File: config.mk
export PLATFORM = asap7
export DESIGN_NAME = multicycle_exec_unit
export DESIGN_NICKNAME = d
export VERILOG_FILES = /design/src/rtl/multicycle_exec_unit_pkg.sv /design/src/rtl/multicycle_exec_unit_alu.sv /design/src/rtl/multicycle_exec_unit.sv
export SDC_FILE = /design/constraint.sdc
export NUM_CORES = 1
export LEC_CHECK = 0
export ABC_AREA = 1
export BUFFER_PORTS_ARGS = -buffer_cell BUFx2_ASAP7_75t_R
export CAP_MARGIN = 30
export CORE_UTILIZATION = 65
export CORNER = TC
export CTS_BUF_LIST = BUFx4_ASAP7_75t_R BUFx8_ASAP7_75t_R
export CTS_CLUSTER_SIZE = 16
export DETAILED_ROUTE_END_ITERATION = 10
export PLACE_DENSITY = 0.85
export SLEW_MARGIN = 20
export SYNTH_ARGS = -nofsm -noshare
export SYNTH_HDL_FRONTEND = slang
export SYNTH_HIERARCHICAL = 1
export SYNTH_MINIMUM_KEEP_SIZE = 0
export SYNTH_SLANG_ARGS = --single-unit
File: constraint.sdc
# times in ps, capacitances in fF
create_clock -name clk -period 1900 [get_ports clk]
set_input_delay 380 -clock clk [delete_from_list [all_inputs] [get_ports clk]]
set_output_delay 380 -clock clk [all_outputs]
set_load 1 [all_outputs]
File: src/rtl/multicycle_exec_unit_pkg.sv
// isa_pkg: shared ISA definitions for the multi-cycle execute core.
//   opcode_t     - 4-bit opcode field (byte0[7:4]); unlisted values run as NOP
//   instr_t      - 16-bit instruction {opcode, rd, byte1}, byte1 = imm8 or {rs1, rs2}
//   exec_state_t - fetch/execute sequencer states
package isa_pkg;

  typedef enum logic [3:0] {
    NOP   = 4'h0,
    MOVIR = 4'h1,
    ADDRR = 4'h2,
    SUBRR = 4'h3,
    JZI   = 4'h4,
    JCI   = 4'h5,
    JMPI  = 4'h6,
    LDI   = 4'h7,
    STI   = 4'h8,
    HALT  = 4'h9
  } opcode_t;

  typedef struct packed {
    opcode_t    opcode;
    logic [3:0] rd;
    logic [7:0] byte1;
  } instr_t;

  typedef enum logic [2:0] {
    FETCH_HI,
    FETCH_LO,
    EXECUTE,
    MEM_ACCESS,
    HALTED
  } exec_state_t;

endpackage

File: src/rtl/multicycle_exec_unit_alu.sv
// exec_alu: combinational add/subtract unit.
//   op     - opcode; only ADDRR and SUBRR produce a meaningful result
//   a, b   - operands (rs1, rs2)
//   result - (a op b) mod 2^DATA_BITS
//   z      - result is zero
//   c      - carry-out for ADDRR, borrow (a < b unsigned) for SUBRR
module exec_alu
  import isa_pkg::*;
#(
  parameter int unsigned DATA_BITS = 8
) (
  input  opcode_t              op,
  input  logic [DATA_BITS-1:0] a,
  input  logic [DATA_BITS-1:0] b,
  output logic [DATA_BITS-1:0] result,
  output logic                 z,
  output logic                 c
);

  // One extra bit holds the carry; for subtraction it goes high exactly on borrow.
  logic [DATA_BITS:0] wide;

  always_comb begin
    wide = '0;
    case (op)
      ADDRR:   wide = {1'b0, a} + {1'b0, b};
      SUBRR:   wide = {1'b0, a} - {1'b0, b};
      default: wide = '0;
    endcase
    result = wide[DATA_BITS-1:0];
    c      = wide[DATA_BITS];
    z      = (result == '0);
  end

endmodule

File: src/rtl/multicycle_exec_unit.sv
// multicycle_exec_unit: multi-cycle fetch/execute core, 16 x DATA_BITS registers,
// byte-wide external memory over a req/ack handshake.
//   clk, reset            - clock, synchronous active-high reset
//   mem_req/we/addr/wdata - memory request, held until mem_ack
//   mem_rdata, mem_ack    - read data and completion of the current request
//   dbg_reg_sel/data      - combinational register read port
//   pc, flag_z, flag_c    - architectural state
//   instr_done            - one-cycle pulse per retired instruction
//   halted                - high while in HALTED
module multicycle_exec_unit
  import isa_pkg::*;
#(
  parameter int unsigned DATA_BITS = 8,
  parameter int unsigned ADDR_BITS = 8
) (
  input  logic                 clk,
  input  logic                 reset,
  output logic                 mem_req,
  output logic                 mem_we,
  output logic [ADDR_BITS-1:0] mem_addr,
  output logic [7:0]           mem_wdata,
  input  logic [7:0]           mem_rdata,
  input  logic                 mem_ack,
  input  logic [3:0]           dbg_reg_sel,
  output logic [DATA_BITS-1:0] dbg_reg_data,
  output logic [ADDR_BITS-1:0] pc,
  output logic                 flag_z,
  output logic                 flag_c,
  output logic                 instr_done,
  output logic                 halted
);

  exec_state_t          state_q, state_d;
  instr_t               ir;
  logic [DATA_BITS-1:0] regs [16];

  logic [ADDR_BITS-1:0] pc_plus1, pc_plus2, imm_addr;
  logic [DATA_BITS-1:0] alu_result;
  logic                 alu_z, alu_c;

  assign pc_plus1 = pc + ADDR_BITS'(1);
  assign pc_plus2 = pc + ADDR_BITS'(2);
  assign imm_addr = ADDR_BITS'(ir.byte1);

  always_comb dbg_reg_data = regs[dbg_reg_sel];

  exec_alu #(.DATA_BITS(DATA_BITS)) u_alu (
    .op     (ir.opcode),
    .a      (regs[ir.byte1[7:4]]),
    .b      (regs[ir.byte1[3:0]]),
    .result (alu_result),
    .z      (alu_z),
    .c      (alu_c)
  );

  always_ff @(posedge clk) begin
    if (reset) state_q <= FETCH_HI;
    else       state_q <= state_d;
  end

  always_comb begin
    state_d    = state_q;
    mem_req    = 1'b0;
    mem_we     = 1'b0;
    mem_addr   = '0;
    mem_wdata  = '0;
    instr_done = 1'b0;
    halted     = 1'b0;
    case (state_q)
      FETCH_HI: begin
        mem_req  = 1'b1;
        mem_addr = pc;
        if (mem_ack) state_d = FETCH_LO;
      end
      FETCH_LO: begin
        mem_req  = 1'b1;
        mem_addr = pc_plus1;
        if (mem_ack) state_d = EXECUTE;
      end
      EXECUTE: begin
        case (ir.opcode)
          LDI, STI: state_d = MEM_ACCESS;
          HALT: begin
            instr_done = 1'b1;
            state_d    = HALTED;
          end
          default: begin
            instr_done = 1'b1;
            state_d    = FETCH_HI;
          end
        endcase
      end
      MEM_ACCESS: begin
        mem_req  = 1'b1;
        mem_addr = imm_addr;
        if (ir.opcode == STI) begin
          mem_we    = 1'b1;
          mem_wdata = regs[ir.rd][7:0];
        end
        if (mem_ack) begin
          instr_done = 1'b1;
          state_d    = FETCH_HI;
        end
      end
      HALTED:  halted = 1'b1;
      default: state_d = FETCH_HI;
    endcase
    // Outputs are decoded from state, so reset must mask them to drop an
    // in-flight request in the same cycle reset is seen.
    if (reset) begin
      mem_req    = 1'b0;
      mem_we     = 1'b0;
      mem_addr   = '0;
      mem_wdata  = '0;
      instr_done = 1'b0;
      halted     = 1'b0;
    end
  end

  always_ff @(posedge clk) begin
    if (reset) begin
      pc     <= '0;
      flag_z <= 1'b0;
      flag_c <= 1'b0;
      ir     <= '0;
      for (int unsigned i = 0; i < 16; i++) regs[i] <= '0;
    end else begin
      case (state_q)
        FETCH_HI: if (mem_ack) begin
          ir.opcode <= opcode_t'(mem_rdata[7:4]);
          ir.rd     <= mem_rdata[3:0];
        end
        FETCH_LO: if (mem_ack) ir.byte1 <= mem_rdata;
        EXECUTE: begin
          case (ir.opcode)
            MOVIR: begin
              regs[ir.rd] <= DATA_BITS'(ir.byte1);
              pc          <= pc_plus2;
            end
            ADDRR, SUBRR: begin
              regs[ir.rd] <= alu_result;
              flag_z      <= alu_z;
              flag_c      <= alu_c;
              pc          <= pc_plus2;
            end
            JZI:  pc <= flag_z ? imm_addr : pc_plus2;
            JCI:  pc <= flag_c ? imm_addr : pc_plus2;
            JMPI: pc <= imm_addr;
            LDI, STI, HALT: ;
            default: pc <= pc_plus2;
          endcase
        end
        MEM_ACCESS: if (mem_ack) begin
          if (ir.opcode == LDI) regs[ir.rd] <= DATA_BITS'(mem_rdata);
          pc <= pc_plus2;
        end
        default: ;
      endcase
    end
  end

endmodule

### Yosys cells after proc, flatten, opt, wreduce, memory -nomap -nowiden

Memory sizes are Yosys's and may differ from the RTL's. A register that Yosys moved wholly into a read port is not among the register bits.
Cells that the tools add are included.

| storage, ports and cells | value |
|---|---|
| bits in registers | 29 |
| bits of input ports | 15 |
| bits in writable memories | 128 |
| output and inout port bits | 38 |
| memories kept | 1 |
| logic and storage cells | 98 |

Memory list:

| name | depth | bits a word | rd ports | clocked after memory_dff | wr ports | line | text |
|---|---|---|---|---|---|---|---|
| regs | 16 | 8 | 4 | 3 | 16 | multicycle_exec_unit.sv:35 | `logic [DATA_BITS-1:0] regs [16];` |

| cells by class | value |
|---|---|
| muxes and demuxes | 53 |
| $add $sub $neg | 4 |
| eq/ne operators | 17 |
| reductions and logical operators | 13 |
| bitwise logic cells | 3 |

Operators with widths:

| operator | count |
|---|---|
| $mux W8 | 10 |
| $pmux W8 S4 | 1 |
| $mux W4 | 7 |
| $mux W1 | 26 |
| $pmux W8 S3 | 1 |
| $pmux W9 S2 | 1 |
| $eq A4 B3 Y1 const B | 4 |
| $pmux W8 S2 | 1 |
| $pmux W3 S5 | 1 |
| $add A8 B8 Y9 | 1 |
| $mux W3 | 3 |
| $sub A8 B8 Y9 | 1 |
| $add A8 B1 Y8 const B | 1 |
| $add A8 B2 Y8 const B | 1 |
| $eq A4 B2 Y1 const B | 2 |
| $eq A4 B4 Y1 const B | 2 |
| $logic_not A8 Y1 | 1 |
| $ne A2 B2 Y1 const B | 4 |
| $reduce_or A8 Y1 | 1 |
| $eq A3 B2 Y1 const B | 2 |
| $pmux W3 S2 | 1 |
| $reduce_and A2 Y1 | 3 |
| $reduce_or A3 Y1 | 2 |
| $eq A4 B1 Y1 const B | 1 |
| 10 further kinds | 12 |

### Logic depth before layout (Yosys ltp)

Gate-level depths: netlist of the first run.

| logic depth | value |
|---|---|
| depth in word-level cells | 10 |
| mapped depth | 25 |

### Modules after synthesis

The synthesis of the first run kept the hierarchy.

Modules (own cells, without submodules):

| module | seq. area each (µm²) | times used | cells an instance | area an instance (µm²) |
|---|---|---|---|---|
| multicycle_exec_unit | 49.280 | 1 | 1848 | 207.838 |
| exec_alu | 0.000 | 1 | 148 | 15.192 |

### Least setup slack after synthesis of the first run

OpenSTA, ideal clock, no wires.

| timing | value |
|---|---|
| path type | input to output |
| start point | input port dbg_reg_sel[0] |
| end point | output port dbg_reg_data[7] |
| slack | 949.7 ps |
| arrival | 570.3 ps |
| stages | 8 |
| buffers on the path | 3 |
| path through | BUFx2 > INVx1 > BUFx2 > BUFx2 > AOI21x1 > OA21x2 > OAI21x1 > OAI21x1 |

| on the way | value |
|---|---|
| word-level cells in the longest chain between the ends | 1 |

RTL lines:

| item | line | text |
|---|---|---|
| from (decl) | multicycle_exec_unit.sv:24 | `input logic [3:0] dbg_reg_sel,` |
| $mem_v2 Z16 W8 | n/a |  |
| to (decl) | multicycle_exec_unit.sv:25 | `output logic [DATA_BITS-1:0] dbg_reg_data,` |

No other way between the ends.

### Final worst setup path of the first run

| timing | value |
|---|---|
| start point | input port dbg_reg_sel[0] |
| end point | output port dbg_reg_data[3] |

The elaborated chain is that of the path after synthesis.

==> impl_metrics.ini, run 1 <==
[worst_setup_path]
r2r_setup_slack_ps = 939
critPathMaxFanout = 63
critPathKind = input port to output port
cp.required_ps = 1520
end_kind = output port
critPathMaxStageDelay_ps = 135
reg2reg_to = regs[0][7]
crit_path_frequent_cell = AO21x1
crit_arrival_ps = 798
crit_path_start_kind = input port
cp_cell_sequence = BUFx2, BUFx3, INVx2, AO21x1, AO21x1, AO21x1, AO21x1, NAND2x1, BUFx2
crit_family = buffers and inverters
reg2reg_depth = 24
cp_slowest_cell = INVx2
critPathBufInv = 4

[yosys]
synth-xor-area-share_pct = 0.647
ys_warn_count = 33
syn_area_um2 = 223
async_reset_ff_share_pct = 0
synth_seq_cells = 169
syn_avg_cell_area_um2 = 0.112
synth-main-ff-cell = DFFHQNx1
yosys.area_share.simple_pct = 29.1
ys_types = 35
syn_inst = 1996
synth-compound-area-share_pct = 38.8
synth_comb_area_leader = compound AO/OA/AOI/OAI gates
synthAdderAreaFrac_pct = 0.183
syn_nets = 2013
ys_seq_area_share_pct = 22.1

[sta]
maxSlewViolCount = 0
min_period_ps = 1178
hold_viol_final = 0
grt_setup_unrepaired = no
fin_ws_ps = 722
clock_skew_ps = 7.53
tns_ps = 0
fin_crit_sh_pct = 62.0
relSlewSlack_pct = 19.1
setup_viol = 0
tightest_slew_ps = 259
fmax_mhz = 849

[finish]
drive_gt1_share_pct = 22.8
postLayoutCoreUtil_pct = 66.7
stdcell_area_um2 = 226
diodes = 0
area_delta_synth_final_pct = 1.44
final_nets = 1960

[hold_path]
hold_start = regs[4][4]
hold_depth = 1
hold_end = regs[4][4]
hold_class = flop to flop

[floorplan]
core_area_um2 = 339
initial_core_util_pct = 65.8
rows = 68
top_level_ports = 53
die_width_um = 20.5
die_area_um2 = 421
die_h_um = 20.5

[status]
status = finished clean

[route]
via_count = 18080
drc = 0
drtIter0Drc = 403
detail_route.wirelength_um = 5820
avgRoutedWirePerCell_um = 2.78
drtAntennaViolNets = 0
dr.pass1.iters = 7
route.m4.wl_um = 935
avgViaCountPerCell = 8.64
wl_m3_um = 2870
wl_m2_um = 1830

[pwr]
leakagePower_nw = 211
p_int_w = 0.000209
powerDensity_nw_per_um2 = 1590
clockPowerShare_pct = 22.1
power_switching_w = 0.000150
vdd_drop_max_mv = 0.537
seq_power_share_pct = 32.0
total_power_w = 0.000359
p_sw_share_pct = 41.9
p_comb_share_pct = 45.9

[clock_network]
cts_buffer_depth = 2
cts.root.buffer_cell = BUFx4
path_clk_slew_ps = 19
ctsHtreeMaxLevel = 4
cts_buffers = 17
cts_hold_buf = 0
insertion_delay_ps = 87
cts_resized = 0
cts.sinks = 169
cts_setup_buffers = 0
cts_tree = done

[placed_design]
port_buffers = 52
dp_hpwl_um = 3990
gp_congestion = 0.636
placedInstanceArea_um2 = 221
pre_cts_slack_ps = 738

[global_route]
grt_max_degree = 71
grt.total_usage_pct = 16.3
grt_pass1_vias = 16087
grt_overflow = 0
grt_pass1_wl_um = 8810

[flow_run]
max_cap_viol_count = 0
how the worst max path moves through the flow:
| stage | cells past startpoint | slack, ps | start | end |
|---|---|---|---|---|
| after floorplan | 8 | 950 | dbg_reg_sel[0] | dbg_reg_data[7] |
| after global placement | 10 | 743 | dbg_reg_sel[0] | dbg_reg_data[0] |
| after detailed placement | 10 | 738 | dbg_reg_sel[0] | dbg_reg_data[0] |
| after CTS | 10 | 738 | dbg_reg_sel[0] | dbg_reg_data[0] |
| after global routing | 9 | 715 | dbg_reg_sel[0] | dbg_reg_data[3] |
| final | 9 | 722 | dbg_reg_sel[0] | dbg_reg_data[3] |
placed cells by master, fill, tap and decap left out, types with 3 or more instances in the layout:
master / instances
AO21x1: 347
NAND2x1: 338
OA21x2: 222
INVx1: 183
DFFHQNx1: 166
OAI21x1: 135
AOI21x1: 111
NAND3x1: 111
NOR2x1: 63
BUFx2: 52
AND2x2: 37
OR3x1: 21
INVx2: 18
OA211x2: 18
BUFx8: 16
BUFx3: 15
NAND2x2: 13
AND3x1: 12
NOR2x2: 12
AO32x1: 7
XOR2x2: 7
AOI211x1: 6
NOR3x1: 4
INVx3: 4
INVx5: 4
AND2x4: 4
OAI22x1: 3
DFFHQNx2: 3
BUFx4: 3
INVx4: 3
power groups by stage:
stage,Combinational [W],Clock [W],Sequential [W]
final,0.000165,0.0000794,0.000115
after global routing,0.000171,0.0000822,0.000115
after CTS,0.000162,0.0000786,0.000115
after detailed placement,0.000162,0,0.000119
after global placement,0.000159,0,0.000119
after floorplan,0.000147,0,0.000117
cell families after synthesis:
family	after synthesis
AO/OA/AOI/OAI	852
AND/OR/NAND/NOR	619
buffers and inverters	345
flip-flops	169
XOR/XNOR	9
adder cells (fa/ha/maj)	2
per-stage QoR:
| step | cells | hold WS [ps] |
|---|---|---|
| 3_3_place_gp | 2057 | 58.2 |
| 3_5_place_dp | 2058 | 59.0 |
| 6_report | 2092 | 59.5 |
| 4_1_cts | 2090 | 59.0 |
| 5_1_grt | 2092 | 60.5 |
| 2_1_floorplan | 1996 | 53.3 |
layout make-up:
class,count,area (um2)
Sequential cell,169,49.3
Fill cell,1806,113
Inverter,202,9.17
Clock buffer,19,3.11
Multi-Input combinational cell,1482,153
Tap cell,136,3.97
Clock inverter,13,1.43
Timing Repair Buffer,71,6.04
worst reg2reg max path: cells and delay by family, from the launching register on:
family	cells	stage delay, ps
buffers and inverters	5	308
flip-flops	1	57
AND/OR/NAND/NOR	8	197
XOR/XNOR	1	41
AO/OA/AOI/OAI	9	309
adder cells (fa/ha/maj)	1	34
registers in the layout, summed over array words and instances, names as in the netlist, named ones only:
signal	flops
flag_c	1
flag_z	1
imm_addr	8
ir	8
pc	8
regs	128
state_q	3
Yosys cell counts (2+ instances only):
| library cell | n | area (um2) |
|---|---|---|
| NAND2x1 | 338 | 29.6 |
| AOI21x1 | 111 | 12.9 |
| FAx1 | 2 | 0.408 |
| INVx1 | 188 | 8.22 |
| XOR2x2 | 7 | 1.12 |
| OR3x1 | 21 | 1.84 |
| XNOR2x2 | 2 | 0.321 |
| INVx2 | 12 | 0.700 |
| NOR2x1 | 63 | 5.51 |
| DFFHQNx1 | 169 | 49.3 |
| INVx3 | 2 | 0.146 |
| OAI22x1 | 3 | 0.437 |
| NAND3x1 | 111 | 17.8 |
| NOR2x2 | 12 | 1.75 |
| NOR3x1 | 4 | 0.642 |
| OA21x2 | 222 | 22.7 |
| AND2x4 | 4 | 0.583 |
| AND3x4 | 2 | 0.408 |
| AND2x2 | 37 | 3.24 |
| BUFx3 | 5 | 0.437 |
| AOI211x1 | 6 | 1.05 |
| AOI22x1 | 2 | 0.292 |
| AO32x1 | 7 | 0.816 |
| OAI21x1 | 135 | 15.7 |
| AO21x1 | 347 | 30.4 |
| BUFx2 | 126 | 9.19 |
| OA211x2 | 18 | 2.10 |
| NAND2x2 | 13 | 1.90 |
| BUFx6f | 10 | 1.46 |
| AND3x1 | 12 | 1.05 |
layer usage:
metal  GRT usage, %  share of wire [%]  vias to the layer above
M6                0                  0                        0
M7                0                  0                        -
M5             4.14                3.3                        2
M3             33.5                 49                     1711
M1                -                  -                     6590
M4             4.40                 16                      172
M2             37.2                 31                     9605
No activity file was read; power rests on OpenSTA's default activity.
==> run 2, diff against run 1 <==
==> constraint.sdc (replaced) <==
# times in ps, capacitances in fF
create_clock -name clk -period 1090 [get_ports clk]
set_input_delay 218 -clock clk [delete_from_list [all_inputs] [get_ports clk]]
set_output_delay 218 -clock clk [all_outputs]
set_load 1 [all_outputs]
==> impl_metrics.ini, run 2 (same netlist as run 1, synthesis figures left out) <==
[worst_setup_path]
end_kind = flop
r2r_setup_slack_ps = 290
reg2reg_depth = 24
crit_arrival_ps = 866
reg2reg_to = regs[7][7]
critPathMaxFanout = 29
critPathKind = flop to flop
crit_path_start_kind = flop
cp.required_ps = 1156

[sta]
fmax_mhz = 1250
grt_setup_unrepaired = no
setup_viol = 0
relSlewSlack_pct = 19.6
clock_skew_ps = 6.95
hold_viol_final = 0
min_period_ps = 800
tightest_slew_ps = 257
tns_ps = 0
fin_crit_sh_pct = 73.4
maxSlewViolCount = 0
hold_ws_ps = 56.4

[global_route]
grt.total_usage_pct = 16.2
grt_pass1_wl_um = 8670
grt_max_degree = 65
grt_overflow = 0
grt_pass1_vias = 15723

[finish]
regMostFlops = regs
final_nets = 1962
final_common_cell = AO21x1
area_delta_synth_final_pct = 1.88
diodes = 0
drive_gt1_share_pct = 22.8
largest_reg_flops = 128
layout_common_cells = AO21x1 (347), NAND2x1 (338), OA21x2 (222), INVx1 (183), DFFHQNx1 (166)

[pwr]
powerDensity_nw_per_um2 = 2770
leakagePower_nw = 212
vdd_drop_max_mv = 1.29

[clock_network]
cts_buffer_depth = 2
cts_setup_buffers = 0
path_clk_slew_ps = 21
insertion_delay_ps = 84
ctsHtreeMaxLevel = 4
cts_hold_buf = 0
cts_buffers = 17
cts.sinks = 169
cts_resized = 0
cts_tree = done
cts.root.buffer_cell = BUFx4

[hold_path]
hold_end = regs[4][7]
hold_depth = 1
hold_start = regs[4][7]
hold_class = flop to flop

[flow_run]
max_cap_viol_count = 0

[route]
wl_m2_um = 1860
avgViaCountPerCell = 8.69
via_count = 18206
drc = 0
dr.pass1.iters = 4
drtAntennaViolNets = 0
detail_route.wirelength_um = 5820
wl_m3_um = 2920
avgRoutedWirePerCell_um = 2.78
drtIter0Drc = 454
route.m4.wl_um = 923

[placed_design]
gp_congestion = 0.614
dp_hpwl_um = 3980
port_buffers = 52

[floorplan]
initial_core_util_pct = 65.8
die_width_um = 20.5
top_level_ports = 53
core_area_um2 = 339
rows = 68
die_area_um2 = 421
die_h_um = 20.5

[status]
status = finished clean
run 2: cell types whose count changed in the layout (fill, tap and decap cells not counted), sizes merged:
cell | previous run | this run
BUF | 90 | 91
CKINVDC | 1 | 3
INV | 214 | 213
run 2: metrics by stage:
stage	utilization (%)	area (um2)	power [W]	cells	setup slack [ps]
global placement	65.1	221	0.000485	2057	336
finish	67.0	227	0.000630	2094	290
CTS	66.7	226	0.000622	2090	320
global route	67.0	227	0.000643	2094	278
detailed placement	65.2	221	0.000489	2058	325
floorplan	-	223	0.000461	1996	448
run 2: critical path, stage by stage, from the launching register on:
cell and delay, ps:
DFFHQNx1 51, BUFx3 48, INVx1 57, BUFx3 51
AO21x1 35, AO21x1 25, NAND2x1 16, AOI21x1 12
OAI21x1 32, NOR2x2 45, XOR2x2 40, OAI21x1 22
FAx1 34, INVx1 20, NOR3x1 24, AOI21x1 21
OAI21x1 17, AND2x4 23, NOR2x1 11, INVx1 11
NAND3x1 17, NAND2x1 15, OAI21x1 81, NAND2x1 27
OAI21x1 13
run 2: how the worst max path moves through the flow:
stage,endpoint,start,depth (start not counted)
2_1_floorplan,regs[15][7],flop,25
3_3_place_gp,regs[0][7],flop,25
3_5_place_dp,regs[12][7],flop,25
4_1_cts,regs[7][7],flop,25
5_1_grt,regs[0][7],flop,25
6_report,regs[7][7],flop,24
run 2: area by class of cell:
cell class	instances	area, um2
Fill cell	1791	112
Inverter	202	9.17
Multi-Input combinational cell	1482	153
Sequential cell	169	49.3
Timing Repair Buffer	73	6.44
Tap cell	136	3.97
Clock buffer	18	3.08
Clock inverter	14	2.03
run 2: power breakdown:
part,total [W],internal (W),switching (W)
logic,0.000286,0.000112,0.000174
clock network,0.000141,0.0000617,0.0000794
registers,0.000203,0.000191,0.0000117
total,0.000630,0.000365,0.000265
run 2: per-layer routing:
metal | global-route usage [%] | vias up | share of wire, %
M7 | 0 | - | 0
M6 | 0 | 0 | 0
M5 | 2.63 | 0 | 2.1
M4 | 3.57 | 140 | 16
M3 | 33.9 | 1754 | 50
M2 | 37.9 | 9719 | 32
M1 | - | 6593 | -
==> run 3, diff against run 2 <==
--- a/config.mk
+++ b/config.mk
@@ -8,12 +8,12 @@
 export ABC_AREA = 1
 export BUFFER_PORTS_ARGS = -buffer_cell BUFx2_ASAP7_75t_R
 export CAP_MARGIN = 30
-export CORE_UTILIZATION = 65
+export CORE_UTILIZATION = 58
 export CORNER = TC
 export CTS_BUF_LIST = BUFx4_ASAP7_75t_R BUFx8_ASAP7_75t_R
 export CTS_CLUSTER_SIZE = 16
 export DETAILED_ROUTE_END_ITERATION = 10
-export PLACE_DENSITY = 0.85
+export PLACE_DENSITY = 0.8
 export SLEW_MARGIN = 20
 export SYNTH_ARGS = -nofsm -noshare
 export SYNTH_HDL_FRONTEND = slang
==> constraint.sdc (replaced) <==
# times in ps, capacitances in fF
create_clock -name clk -period 725 [get_ports clk]
set_input_delay 145 -clock clk [delete_from_list [all_inputs] [get_ports clk]]
set_output_delay 145 -clock clk [all_outputs]
set_load 1 [all_outputs]
==> impl_metrics.ini, run 3 (same netlist as run 1, synthesis figures left out) <==
[global_route]
grt_max_degree = 128
grt.total_usage_pct = 15.7
grt_pass1_vias = 16010
grt_overflow = 0
grt_pass1_wl_um = 9000

[sta]
setup_viol = 0
grt_setup_unrepaired = no
fmax_mhz = 1480
tightest_slew_ps = 237
clock_skew_ps = 9.44
maxSlewViolCount = 0
tns_ps = 0
relSlewSlack_pct = 25.8
hold_viol_final = 0
min_period_ps = 677
fin_crit_sh_pct = 93.3

[worst_setup_path]
crit_arrival_ps = 747
crit_family = buffers and inverters
end_kind = flop
reg2reg_depth = 25
crit_path_start_kind = flop
r2r_setup_slack_ps = 48
critPathBufInv = 6
cp_slowest_cell = DFFHQNx2
critPathKind = flop to flop
cp.required_ps = 796
reg2reg_to = regs[3][7]
critPathMaxFanout = 22
critPathMaxStageDelay_ps = 67
crit_path_frequent_cell = NAND2x1

[pwr]
p_sw_share_pct = 42.1
vdd_drop_max_mv = 1.84
clockPowerShare_pct = 22.4
power_switching_w = 0.000399
p_int_w = 0.000550
p_comb_share_pct = 46.1
leakagePower_nw = 215
seq_power_share_pct = 31.5
powerDensity_nw_per_um2 = 4140

[finish]
final_common_cell = AO21x1
area_delta_synth_final_pct = 2.83
drive_gt1_share_pct = 23.5
diodes = 0
postLayoutCoreUtil_pct = 60.4
regMostFlops = regs
fillers = 2039
largest_reg_flops = 128
layout_common_cells = AO21x1 (347), NAND2x1 (338), OA21x2 (222), INVx1 (183), DFFHQNx1 (166)
final_nets = 1980
stdcell_count = 2120

[clock_network]
cts.sinks = 169
cts_buffers = 17
ctsHtreeMaxLevel = 4
cts_tree = done
insertion_delay_ps = 88
cts_resized = 0
cts_hold_buf = 0
cts.root.buffer_cell = BUFx4
cts_buffer_depth = 2
cts_setup_buffers = 0
path_clk_slew_ps = 21

[floorplan]
top_level_ports = 53
rows = 72
initial_core_util_pct = 58.7
die_h_um = 21.6
die_area_um2 = 467
die_width_um = 21.6
core_area_um2 = 380

[route]
wl_m2_um = 1900
avgRoutedWirePerCell_um = 2.85
drtIter0Drc = 382
detail_route.wirelength_um = 6030
drc = 0
drtAntennaViolNets = 0
via_count = 18172
avgViaCountPerCell = 8.57
wl_m3_um = 3000
dr.pass1.iters = 4
route.m4.wl_um = 1010

[hold_path]
hold_start = regs[4][7]
hold_depth = 1
hold_end = regs[4][7]
hold_class = flop to flop

[flow_run]
max_cap_viol_count = 0

[status]
status = finished clean

[placed_design]
port_buffers = 52
numPlacedInstances = 2087
dp_hpwl_um = 4180
gp_congestion = 0.628
-- run 3: layer usage --
layer  up-vias  share of wire [%]  GRT usage [%]
M4         143                 17           4.42
M6           0                  0              0
M5           0                2.0           2.53
M3        1677                 50           32.6
M1        6629                  -              -
M7           -                  0              0
M2        9723                 32           36.3
-- run 3: layout make-up --
type,instances,area [um2],share of cell area [%]
clock inverters,14,2.22,0.966
repair buffers,91,8.14,3.55
flip-flops and latches,169,49.3,21.5
well taps,144,4.20,1.83
inverters,202,9.17,4.00
multi-input cells,1482,153,66.8
clock buffers,18,3.08,1.34
-- run 3: power by group through the flow --
stage               logic (W)  clock network, W  registers [W]
global route         0.000452          0.000221       0.000300
floorplan            0.000386                 0       0.000308
global placement     0.000424                 0       0.000311
detailed placement   0.000429                 0       0.000311
finish               0.000438          0.000213       0.000299
CTS                  0.000431          0.000211       0.000300
-- run 3: worst reg2reg max path: cells and delay by family, from the launching register on --
kind	cells	stage delay (ps)
buffers and inverters	6	189
AO/OA/AOI/OAI	8	153
AND/OR/NAND/NOR	8	140
adder cells (fa/ha/maj)	2	74
flip-flops	1	67
XOR/XNOR	1	41
-- run 3: stage by stage --
step	instance area [um2]	setup slack (ps)	total power [W]	hold slack (ps)
2_1_floorplan	223	82.7	0.000693	53.3
5_1_grt	229	27.6	0.000973	58.6
3_5_place_dp	224	61.4	0.000740	56.3
3_3_place_gp	223	67.4	0.000735	56.6
6_report	229	48.5	0.000949	56.3
4_1_cts	229	58.1	0.000942	56.2
-- run 3: worst max-delay path by stage --
stage | cells past startpoint | end | slack (ps) | startpoint
after detailed placement | 24 | regs[3][7] | 61 | flop
after global placement | 25 | regs[3][7] | 67 | flop
after CTS | 24 | regs[4][7] | 58 | flop
after global routing | 25 | regs[3][7] | 28 | flop
final | 25 | regs[3][7] | 48 | flop
after floorplan | 25 | regs[15][7] | 83 | flop
